## src/rtl/hazard_stall_unit.sv

```systemverilog
// Hazard stall unit: detects load-use and load-branch hazards that forwarding
// cannot cover, per hart. It drives the PC and IF/ID write enables, the ID/EX
// bubble and the IF flush for a taken ID-stage branch. It also keeps per-hart
// saturating stall-cycle counters.
module hazard_stall_unit #(
    parameter int NHARTS = 4,
    parameter int HID_W  = 2,
    parameter int CNT_W  = 16
) (
    input  logic                    clk,
    input  logic                    reset,
    input  logic [4:0]              RegisterRS1_ID,
    input  logic [4:0]              RegisterRS2_ID,
    input  logic                    UseRS1_ID,
    input  logic                    UseRS2_ID,
    input  logic                    Branch_ID,
    input  logic                    BranchTaken_ID,
    input  logic [HID_W-1:0]        mhartID_ID,
    input  logic [HID_W-1:0]        mhartID_IF,
    input  logic                    MemRead_EX,
    input  logic                    RegWrite_EX,
    input  logic [4:0]              Waddr_EX,
    input  logic [HID_W-1:0]        mhartID_EX,
    input  logic                    MemRead_Mem,
    input  logic [4:0]              Waddr_Mem,
    input  logic [HID_W-1:0]        mhartID_Mem,
    input  logic                    clr_cnt,
    output logic                    PCWrite,
    output logic                    IFIDWrite,
    output logic                    Bubble_EX,
    output logic                    FlushIF,
    output logic [NHARTS*CNT_W-1:0] StallCnt
);

    typedef enum logic {
        ST_IDLE = 1'b0,
        ST_HOLD = 1'b1
    } state_t;

    localparam logic [CNT_W-1:0] CNT_MAX = {CNT_W{1'b1}};

    state_t           r_state;
    logic [1:0]       r_rem;
    logic [CNT_W-1:0] r_cnt [NHARTS];

    logic w_ex_hit;
    logic w_mem_hit;
    logic w_lu;
    logic w_lb2;
    logic w_lb1;
    logic w_stall;

    // A producer hazards a source register only when it really writes a
    // non-zero register of the same hart that the ID instruction reads.
    function automatic logic f_match(
        input logic             use_rs,
        input logic [4:0]       rs,
        input logic [4:0]       wa,
        input logic [HID_W-1:0] hid,
        input logic [HID_W-1:0] id_hid
    );
        f_match = use_rs && (wa != 5'd0) && (wa == rs) && (hid == id_hid);
    endfunction

    // Hazard classification from the EX and MEM pipeline tags.
    always_comb begin
        w_ex_hit  = MemRead_EX && RegWrite_EX &&
                    (f_match(UseRS1_ID, RegisterRS1_ID, Waddr_EX, mhartID_EX, mhartID_ID) ||
                     f_match(UseRS2_ID, RegisterRS2_ID, Waddr_EX, mhartID_EX, mhartID_ID));
        w_mem_hit = MemRead_Mem &&
                    (f_match(UseRS1_ID, RegisterRS1_ID, Waddr_Mem, mhartID_Mem, mhartID_ID) ||
                     f_match(UseRS2_ID, RegisterRS2_ID, Waddr_Mem, mhartID_Mem, mhartID_ID));
        w_lu      = w_ex_hit && !Branch_ID;
        w_lb2     = w_ex_hit && Branch_ID;
        w_lb1     = w_mem_hit && Branch_ID && !w_lb2;
    end

    // Stall decision: fresh detection in IDLE, unconditional while holding;
    // reset forces the pipeline free-running.
    always_comb begin
        w_stall = 1'b0;
        if (reset) begin
            w_stall = 1'b0;
        end else begin
            case (r_state)
                ST_IDLE: w_stall = w_lu || w_lb2 || w_lb1;
                ST_HOLD: w_stall = 1'b1;
                default: w_stall = 1'b0;
            endcase
        end
    end

    // Pipeline control outputs; a stalled branch never triggers a flush.
    always_comb begin
        PCWrite   = !w_stall;
        IFIDWrite = !w_stall;
        Bubble_EX = w_stall;
        FlushIF   = 1'b0;
        if (reset) begin
            FlushIF = 1'b0;
        end else begin
            FlushIF = BranchTaken_ID && Branch_ID && !w_stall && (mhartID_IF == mhartID_ID);
        end
    end

    // Stall sequencer: a load feeding a branch from EX needs a second cycle,
    // which HOLD supplies without re-examining the pipeline tags.
    always_ff @(posedge clk) begin
        if (reset) begin
            r_state <= ST_IDLE;
            r_rem   <= 2'd0;
        end else begin
            case (r_state)
                ST_IDLE: begin
                    if (w_lb2) begin
                        r_state <= ST_HOLD;
                        r_rem   <= 2'd1;
                    end else begin
                        r_state <= ST_IDLE;
                        r_rem   <= 2'd0;
                    end
                end
                ST_HOLD: begin
                    if (r_rem == 2'd1) begin
                        r_state <= ST_IDLE;
                        r_rem   <= 2'd0;
                    end else begin
                        r_state <= ST_HOLD;
                        r_rem   <= r_rem - 2'd1;
                    end
                end
                default: begin
                    r_state <= ST_IDLE;
                    r_rem   <= 2'd0;
                end
            endcase
        end
    end

    // Per-hart stall counters, saturating; clearing overrides counting.
    always_ff @(posedge clk) begin
        for (int h = 0; h < NHARTS; h++) begin
            if (reset || clr_cnt) begin
                r_cnt[h] <= {CNT_W{1'b0}};
            end else if (w_stall && (mhartID_ID == HID_W'(h)) && (r_cnt[h] != CNT_MAX)) begin
                r_cnt[h] <= r_cnt[h] + {{(CNT_W-1){1'b0}}, 1'b1};
            end else begin
                r_cnt[h] <= r_cnt[h];
            end
        end
    end

    // Flatten the counters, hart h occupying [h*CNT_W +: CNT_W].
    always_comb begin
        StallCnt = {(NHARTS*CNT_W){1'b0}};
        for (int h = 0; h < NHARTS; h++) begin
            StallCnt[h*CNT_W +: CNT_W] = r_cnt[h];
        end
    end

endmodule
```

## config.mk

```make
export PLATFORM = asap7
export DESIGN_NAME = hazard_stall_unit
export DESIGN_NICKNAME = d
export VERILOG_FILES = /design/src/rtl/hazard_stall_unit.sv
export SDC_FILE = /design/constraint.sdc
export NUM_CORES = 1
export LEC_CHECK = 0
export ABC_AREA = 1
export BUFFER_PORTS_ARGS = -buffer_cell BUFx2_ASAP7_75t_R
export CORE_ASPECT_RATIO = 1.2
export CORE_MARGIN = 1.5
export CORE_UTILIZATION = 30
export CORNER = TC
export DETAILED_ROUTE_END_ITERATION = 6
export SYNTH_ARGS = -nofsm -noshare
export SYNTH_HDL_FRONTEND = slang
export SYNTH_SLANG_ARGS = --single-unit
```

## constraint.sdc

```tcl
# times in ps, capacitances in fF
create_clock -name clk -period 710 [get_ports clk]
set_input_delay 71 -clock clk [delete_from_list [all_inputs] [get_ports clk]]
set_output_delay 71 -clock clk [all_outputs]
set_load 3 [all_outputs]
```

==> run_results.csv, run 1 <==
group,metric,value,unit
cts,cts.clk_slew.worst_paths,22,ps
power_and_ir_drop,clkPwrFrac,0.445,
layout,area_delta_synth_final,16.5,%
yosys,syn_inst,580,
placement,place_area,83.2,um2
cts,cts_buffers,9,
yosys,synth-async-reset-ratio,0,
yosys,yosysTopAreaCellShare,0.266,
routing,drc_errors,0,
outcome,status,"complete, no violations",
setup_path,startpoint,"mhartID_ID[0]",
sta,finalSetupViolCount,0,
routing,antenna_left,0,
sta,worstMarginPinSlew,182,ps
power_and_ir_drop,intPower,0.190,mW
setup_path,crit_fanout,7,
setup_path,rr_worst_depth,10,
yosys,synthesis.nets,618,
yosys,ys_dominant_reg_cell,"DFFHQNx1",
setup_path,critical-path-slowest-cell,"AOI21x1",
routing,dr.pass1.iters,2,
setup_path,cp-end-kind,"output port",
power_and_ir_drop,p_sw_frac,0.235,
die,initial_core_util,0.303,
layout,diodes,0,
die,core_region_area,242,um2
global_route,grt_pass1_vias,4569,
setup_path,reg2reg_from,"r_cnt[1][1]",
yosys,post_synth.cell_area_avg,0.127,um2
setup_path,endpoint,"Bubble_EX",
layout,drive_above_1_share,0.381,
global_route,grt_pass1_wl,2.19,mm
routing,wl,1.37,mm
yosys,synthMostInstantiatedCell,"NAND2x1",
yosys,syn-cell-area,73.6,um2
power_and_ir_drop,power.total,0.249,mW
die,die_h,20.2,um
sta,rsz0062_at_grt,"no",
yosys,yosys_warnings,1,
sta,worst_slack,320,ps
die,io_pins,106,
die,num_rows,63,
yosys,post_synth_main_area_contributors,"DFFHQNx1 (27%), NAND2x1 (11%), XOR2x2 (10%)",
sta,relSlewSlack,0.431,
die,die_width,17.3,um
sta,period_minus_slack,390,ps
routing,drtIter0Drc,56,
setup_path,start_kind,"primary input",
die,die_area,349,um2
placement,dp_hpwl,1.12,mm
routing,avgRoutedWirePerCell,1.68,um
yosys,synth.distinct_cells,35,
setup_path,cp_cell_sequence,"BUFx2 > INVx4 > NAND2x1 > AND3x1 > NAND2x1 > NOR2x1 > OAI21x1 > AOI21x1 > BUFx2",
power_and_ir_drop,power_frac_comb,0.108,
cts,cts_resized,0,
sta,hold_violations,0,
routing,vias,4581,
cts,holdBufCountCts,0,
yosys,synthXorXnorAreaFrac,0.136,
layout,fin_nets,721,
setup_path,worstPathRequired,639,ps
sta,post-route-period-util,0.549,
sta,slew_viol_final,0,
yosys,synth-simple-area-share,0.345,
power_and_ir_drop,peakVddDrop,1.01,mV
sta,max_freq,2.57,GHz
cts,clk_path_buf_depth,2,
global_route,gr-total-overflow,0,
setup_path,reg2reg_to,"r_cnt[1][5]",
layout,design_area,85.7,um2
placement,routabilityCongestion,0.527,
sta,tns,0,ps
placement,pre_cts_ws,279,ps
yosys,ys_top_cells_by_count,"NAND2x1 (90), INVx1 (70), DFFHQNx1 (67), OAI21x1 (58), NOR2x1 (50)",
yosys,ys_seq_area_frac,0.266,
run,drv_cap,0,
setup_path,cp.arrival,319,ps
routing,via_per_inst,5.63,
power_and_ir_drop,power_density,2900,nW/um2
sta,skew,4.08,ps
cts,htreeDepth,3,
power_and_ir_drop,seq_power_share,0.446,
power_and_ir_drop,switchingPower,0.0585,mW
setup_path,cp_slowest_stage_delay,62,ps
yosys,synth.ff_latch_count,67,
placement,port_buffers,105,
yosys,synth_area_leader_cell,"DFFHQNx1",
global_route,grt.total_usage,0.0483,
cts,clock_latency,64,ps
yosys,synth_comb_area_leader,"simple AND/OR/NAND/NOR gates",
cts,cts_root_buffer,"BUFx4",
yosys,synth_compound_area_frac,0.160,
yosys,synthAdderAreaFrac,0,
hold_path,min_path_type,"in2reg",
cts,cts_sinks,67,
setup_path,critPathKind,"in2out",
setup_path,rrSetupSlack,331,ps
cts,cts_tree,"built",
global_route,grt_max_degree,17,
cts,cts_setup_buffers,0,
power_and_ir_drop,p_leak,78.5,nW
-- power groups by stage --
| stage | clock network (mW) | logic [mW] | registers [mW] |
|---|---|---|---|
| 2_1_floorplan | 0 | 0.0212 | 0.116 |
| 3_3_place_gp | 0 | 0.0272 | 0.116 |
| 3_5_place_dp | 0 | 0.0272 | 0.116 |
| 4_1_cts | 0.113 | 0.0273 | 0.111 |
| 5_1_grt | 0.117 | 0.0284 | 0.111 |
| 6_report | 0.111 | 0.0269 | 0.111 |
-- routing by layer --
metal / wire (um) / part of all wire / GRT usage / up-vias
M1: - / - / - / 1987
M7: 0 / 0 / 0 / -
M3: 664 / 0.49 / 0.0984 / 152
M4: 97 / 0.071 / 0.0195 / 52
M6: 0 / 0 / 0 / 0
M2: 560 / 0.41 / 0.101 / 2390
M5: 46 / 0.034 / 0.0158 / 0
-- sequential cells by signal, summed over array words and instances (netlist names) --
name and cells:
r_cnt 64, r_rem 2, r_state 1
-- worst max-delay path: cells and delay by family --
family | cells | cell delay [ps]
simple gates | 4 | 66
compound gates | 2 | 82
buf+inv | 3 | 90
-- cell type report --
class                      count  area [um2]
inverter                     100        4.88
sequential                    67        19.5
tap                          126        3.67
clock buffer                  16        2.51
multi-input combinational    397        47.1
fill                        1220         157
timing repair buffer         108        8.03
-- metrics by stage --
| step | hold slack, ps | std cells | utilization |
|---|---|---|---|
| 6_report | 45.2 | 814 | 0.354 |
| 5_1_grt | 43.5 | 814 | 0.354 |
| 4_1_cts | 42.2 | 814 | 0.354 |
| 3_5_place_dp | 58.6 | 798 | 0.343 |
| 3_3_place_gp | 58.3 | 797 | 0.342 |
| 2_1_floorplan | 56.4 | 580 | - |
-- cells by family (layout without fill, tap and decap cells) --
group,after synthesis,count (layout)
AND/OR/NAND/NOR,232,232
AO/OA/AOI/OAI,103,103
buffers and inverters,116,224
flip-flops,67,67
XOR/XNOR,62,62
-- how the worst min path moves through the flow --
| stage | cells past startpoint | startpoint | slack (ps) | endpoint |
|---|---|---|---|---|
| after floorplan | 1 | r_rem[0] | 56 | r_rem[1] |
| after global placement | 1 | r_rem[0] | 58 | r_rem[1] |
| after detailed placement | 1 | r_rem[0] | 59 | r_rem[1] |
| after CTS | 4 | reset | 42 | r_rem[1] |
| after global routing | 4 | reset | 43 | r_rem[1] |
| final | 4 | reset | 45 | r_rem[1] |
-- placed cells by master, fill, tap and decap left out, types with 8 or more instances in the layout --
master and instances:
BUFx2 106, NAND2x1 90, INVx1 70, DFFHQNx1 67
OAI21x1 58, NOR2x1 50, XOR2x2 48, INVx2 26
AOI21x1 23, NAND2x2 23, NAND3x1 16, AND3x1 16
AO21x1 12, XNOR2x2 9, BUFx4 9, AND2x2 8
Note: power is estimated with default switching activity, not from simulation.
==> run 2, diff against run 1 <==
--- a/config.mk
+++ b/config.mk
@@ -5,7 +5,7 @@
 export SDC_FILE = /design/constraint.sdc
 export NUM_CORES = 1
 export LEC_CHECK = 0
-export ABC_AREA = 1
+export ABC_AREA = 0
 export BUFFER_PORTS_ARGS = -buffer_cell BUFx2_ASAP7_75t_R
 export CORE_ASPECT_RATIO = 1.2
 export CORE_MARGIN = 1.5
==> constraint.sdc (replaced) <==
# times in ps, capacitances in fF
create_clock -name clk -period 330 [get_ports clk]
set_input_delay 33 -clock clk [delete_from_list [all_inputs] [get_ports clk]]
set_output_delay 33 -clock clk [all_outputs]
set_load 3 [all_outputs]
==> run_results.csv, run 2 <==
group,metric,value,unit
cts,clock_latency,63,ps
routing,via_per_inst,6.87,
die,die_h,19.0,um
sta,period_minus_slack,325,ps
sta,finalSetupViolCount,0,
setup_path,start_kind,"flop",
cts,clk_path_buf_depth,2,
die,core_region_area,209,um2
yosys,yosys_warnings,1,
routing,dr.pass1.iters,4,
cts,cts.clk_slew.worst_paths,23,ps
routing,drc_errors,0,
power_and_ir_drop,power_density,5900,nW/um2
setup_path,rrSetupSlack,5,ps
yosys,synth.distinct_cells,33,
yosys,post_synth_main_area_contributors,"DFFHQNx1 (30%), AO31x2 (7.6%), XNOR2x2 (6.7%)",
power_and_ir_drop,clkPwrFrac,0.388,
power_and_ir_drop,intPower,0.362,mW
placement,dp_hpwl,1.22,mm
cts,holdBufCountCts,0,
power_and_ir_drop,p_leak,76.6,nW
layout,fin_nets,678,
hold_path,min_path_type,"in2reg",
cts,cts_tree,"built",
yosys,synthMostInstantiatedCell,"INVx1",
layout,top_regs,"r_cnt: 64 flops, r_rem: 2 flops, r_state: 1 flops",
routing,wl,1.59,mm
layout,top_register,"r_cnt",
sta,relSlewSlack,0.679,
setup_path,cp-end-kind,"flop",
sta,rsz0062_at_grt,"yes",
run,drv_cap,0,
power_and_ir_drop,switchingPower,0.108,mW
yosys,ys_top_cells_by_count,"INVx1 (78), DFFHQNx1 (67), NOR2x1 (43), OR3x1 (28)",
setup_path,critPathKind,"reg2reg",
sta,post-route-period-util,0.986,
routing,avgRoutedWirePerCell,2.09,um
setup_path,cp.arrival,387,ps
die,io_pins,106,
routing,m4_wirelength,160,um
sta,skew,4.46,ps
cts,cts_buffers,9,
die,num_rows,58,
layout,area_delta_synth_final,23.9,%
placement,port_buffers,105,
cts,htreeDepth,3,
placement,pre_cts_ws,-3.39,ps
layout,fill_cells,999,
sta,hold_violations,0,
die,die_width,16.4,um
yosys,synth.ff_latch_count,67,
power_and_ir_drop,seq_power_share,0.508,
sta,max_freq,3.07,GHz
yosys,ys_dominant_reg_cell,"DFFHQNx1",
global_route,grt.total_usage,0.0617,
setup_path,crit_fanout,7,
cts,cts_root_buffer,"BUFx4",
layout,layout_commonest_cell,"BUFx2",
layout,diodes,0,
yosys,syn-cell-area,64.4,um2
global_route,gr-total-overflow,0,
routing,wl_m3,766,um
yosys,synth-async-reset-ratio,0,
yosys,syn_inst,504,
layout,drive_above_1_share,0.461,
power_and_ir_drop,power_frac_comb,0.104,
yosys,synth_area_leader_cell,"DFFHQNx1",
die,initial_core_util,0.308,
routing,drtIter0Drc,138,
sta,slew_viol_final,0,
yosys,ys_seq_area_frac,0.303,
power_and_ir_drop,p_sw_frac,0.230,
global_route,grt_pass1_wl,2.51,mm
die,die_area,312,um2
outcome,status,"complete, no violations",
sta,worst_slack,4.53,ps
layout,layout_common_cells,"BUFx2 (107), INVx1 (78), DFFHQNx1 (67), NOR2x1 (43), BUFx3 (39)",
layout,largest_reg_flops,64,
setup_path,worstPathRequired,391,ps
sta,worstMarginPinSlew,103,ps
global_route,grt_max_degree,33,
routing,antenna_left,0,
yosys,post_synth.cell_area_avg,0.128,um2
yosys,synthesis.nets,542,
routing,vias,5222,
cts,cts_sinks,67,
placement,routabilityCongestion,0.553,
power_and_ir_drop,peakVddDrop,1.43,mV
routing,drt-m2-wl,618,um
global_route,grt_pass1_vias,5054,
sta,tns,0,ps
layout,final_core_util,0.382,
yosys,yosysTopAreaCellShare,0.303,
-- run 2: cell type report --
| class | instances | area (um2) | share of cell area |
|---|---|---|---|
| multi-input cells | 330 | 39.1 | 0.490 |
| repair buffers | 154 | 12.5 | 0.157 |
| inverters | 78 | 3.41 | 0.0428 |
| well taps | 116 | 3.38 | 0.0424 |
| clock buffers | 15 | 1.79 | 0.0225 |
| flip-flops and latches | 67 | 19.5 | 0.245 |
-- run 2: worst max-delay path: stages (launching register included) --
cell,delay (ps)
DFFHQNx1,56
OR4x2,49
OR3x2,37
OR5x1,56
OA211x2,45
BUFx6f,25
AND4x1,18
AO221x2,35
-- run 2: power groups by stage --
stage	sequential, mW	combinational [mW]	clock (mW)
5_1_grt	0.239	0.0514	0.194
4_1_cts	0.239	0.0494	0.186
3_3_place_gp	0.249	0.0481	0
6_report	0.239	0.0490	0.183
3_5_place_dp	0.249	0.0488	0
2_1_floorplan	0.249	0.0338	0
-- run 2: kinds of logic (layout without fill, tap and decap cells) --
kind of cell | count (synthesis) | count (layout) | share of synthesized area
and+or+nand+nor | 211 | 211 | 0.317
xor gates and xnor gates | 27 | 27 | 0.0672
DFF | 67 | 67 | 0.303
AOI/OAI and AO/OA | 92 | 92 | 0.223
buffers and inverters | 107 | 247 | 0.0899
-- run 2: through the flow --
stage | std cells | hold WS, ps | cell area, um2 | power [mW]
floorplan | 504 | 47.8 | 64.7 | 0.283
global placement | 742 | 57.4 | 77.6 | 0.297
detailed placement | 742 | 57.3 | 77.6 | 0.298
CTS | 759 | 2.82 | 79.7 | 0.474
global route | 760 | 3.05 | 79.8 | 0.484
finish | 760 | 4.73 | 79.8 | 0.471
-- run 2: repair_timing --
action / in CTS / in global routing
resized for setup: 1 / 0
setup endpoints to repair: 16 / 17
pin swaps: 2 / 5
gates cloned: 0 / 0
setup buffers: 2 / 1
-- run 2: final timing paths --
path / start / endpoint / cells past startpoint
worst min-delay path: clr_cnt / r_cnt[0][31] / 3
worst max-delay path: r_cnt[0][18] / r_cnt[0][24] / 7
worst min register to register: r_cnt[0][15] / r_cnt[0][15] / 1
worst max register to register: r_cnt[0][18] / r_cnt[0][24] / 7
-- run 2: layer usage --
layer | vias up | GRT usage | share of wire
M7 | - | 0 | 0
M6 | 0 | 0 | 0
M5 | 0 | 0.0158 | 0.025
M4 | 53 | 0.0260 | 0.10
M3 | 316 | 0.125 | 0.48
M2 | 2778 | 0.134 | 0.39
M1 | 2075 | - | -
==> run 3, diff against run 2 <==
==> constraint.sdc (replaced) <==
# times in ps, capacitances in fF
create_clock -name clk -period 330 [get_ports clk]
set_input_delay 49.5 -clock clk [delete_from_list [all_inputs] [get_ports clk]]
set_output_delay 49.5 -clock clk [all_outputs]
set_load 3 [all_outputs]
==> run_results.csv, run 3 (same netlist as run 2, synthesis figures left out) <==
group,metric,value,unit
die,num_rows,58,
sta,relSlewSlack,0.681,
placement,pre_cts_ws,-1.28,ps
placement,dp_hpwl,1.23,mm
cts,cts.clk_slew.worst_paths,23,ps
die,die_area,312,um2
sta,worst_slack,10.2,ps
layout,drive_above_1_share,0.458,
layout,fill_cells,995,
cts,cts_tree,"built",
placement,port_buffers,105,
placement,routabilityCongestion,0.548,
global_route,gr-total-overflow,0,
setup_path,crit_fanout,7,
setup_path,cp.arrival,380,ps
sta,tns,0,ps
layout,layout_common_cells,"BUFx2 (108), INVx1 (78), DFFHQNx1 (67), NOR2x1 (43), BUFx3 (32)",
setup_path,critical-path-slowest-cell,"DFFHQNx1",
sta,worstMarginPinSlew,102,ps
layout,fin_cells,754,
sta,slew_viol_final,0,
cts,clock_latency,64,ps
cts,htreeDepth,3,
sta,hold_violations,0,
hold_path,min_path_type,"in2reg",
setup_path,critPathTopFamily,"simple AND/OR/NAND/NOR gates",
routing,wl_m3,768,um
run,drv_cap,0,
die,core_region_area,209,um2
cts,cts_sinks,67,
power_and_ir_drop,p_leak,75.6,nW
die,die_h,19.0,um
setup_path,cp_slowest_stage_delay,59,ps
routing,drt-m2-wl,632,um
power_and_ir_drop,peakVddDrop,1.47,mV
setup_path,path_buf_inv,1,
routing,via_per_inst,6.97,
cts,cts_root_buffer,"BUFx4",
routing,avgRoutedWirePerCell,2.12,um
routing,drtIter0Drc,121,
sta,finalSetupViolCount,0,
setup_path,start_kind,"flop",
layout,fin_nets,672,
routing,antenna_left,0,
placement,dp.cells,737,
die,initial_core_util,0.308,
sta,rsz0062_at_grt,"no",
layout,layout_commonest_cell,"BUFx2",
outcome,status,"complete, no violations",
global_route,grt_pass1_vias,5052,
setup_path,critPathKind,"reg2reg",
die,die_width,16.4,um
power_and_ir_drop,power.total,0.457,mW
cts,clk_path_buf_depth,2,
die,io_pins,106,
layout,top_regs,"r_cnt: 64 flops, r_rem: 2 flops, r_state: 1 flops",
global_route,grt.total_usage,0.0610,
cts,cts_buffers,9,
setup_path,worstPathRequired,390,ps
setup_path,cp_cell_sequence,"OR4x2 > OR3x2 > OR5x1 > OA211x2 > BUFx3 > AND4x1 > AO221x2",
routing,dr.pass1.iters,2,
sta,post-route-period-util,0.969,
sta,period_minus_slack,320,ps
routing,wl,1.60,mm
cts,holdBufCountCts,0,
routing,drc_errors,0,
global_route,grt_pass1_wl,2.47,mm
layout,diodes,0,
routing,vias,5252,
setup_path,cp-end-kind,"flop",
sta,skew,4.65,ps
layout,top_register,"r_cnt",
layout,area_delta_synth_final,23.0,%
routing,m4_wirelength,146,um
global_route,grt_max_degree,32,
sta,max_freq,3.13,GHz
sta,holdWs,23.3,ps
power_and_ir_drop,power_density,5770,nW/um2
layout,largest_reg_flops,64,
==> run 3: changes by cell type in the layout (fill, tap and decap cells not counted), sizes merged <==
cell  change
BUF       -7
INV       +1
==> run 3: repair_timing <==
action,CTS,global route
endpoints found under the setup margin,1,17
pin swaps,0,1
setup buffers,1,1
resized for setup,0,1
==> run 3: where the power goes <==
part	switching, mW	total [mW]	internal, mW
Combinational	0.0234	0.0480	0.0246
Sequential	0.0000280	0.239	0.239
Clock	0.0856	0.170	0.0842
Total	0.109	0.457	0.348
==> run 3: worst register-to-register path: stages, from the launching register on <==
cell and delay [ps]:
DFFHQNx1 59, OR4x2 49, OR3x2 37, OR5x1 48, OA211x2 40, BUFx3 27
AND4x1 22, AO221x2 35
==> run 3: path summary, 6_finish.rpt <==
check	startpoint	endpoint	slack, ps	cells past startpoint
max	r_cnt[0][18]	r_cnt[0][30]	10	7
min	clr_cnt	r_cnt[0][31]	23	3
max reg2reg	r_cnt[0][18]	r_cnt[0][30]	10	7
min reg2reg	r_cnt[0][15]	r_cnt[0][15]	58	1
==> run 3: area by class of cell <==
| class | count | area [um2] | area share |
|---|---|---|---|
| multi-input combinational | 330 | 39.2 | 0.495 |
| sequential | 67 | 19.5 | 0.247 |
| timing repair buffer | 148 | 12.1 | 0.152 |
| inverter | 78 | 3.41 | 0.0431 |
| tap | 116 | 3.38 | 0.0427 |
| clock buffer | 14 | 1.55 | 0.0195 |
| clock inverter | 1 | 0.0729 | 0.000921 |
==> run 3: metrics by stage <==
step | utilization | instance area (um2)
2_1_floorplan | - | 64.8
3_3_place_gp | 0.370 | 77.4
3_5_place_dp | 0.370 | 77.4
4_1_cts | 0.379 | 79.1
5_1_grt | 0.379 | 79.2
6_report | 0.379 | 79.2
==> run 3: per-layer routing <==
metal  vias to the layer above  part of all wire  GRT usage
M1                        2063                 -          -
M2                        2856              0.40      0.130
M3                         280              0.48      0.122
M4                          53             0.092     0.0264
M5                           0             0.030     0.0187
M6                           0                 0          0
M7                           -                 0          0
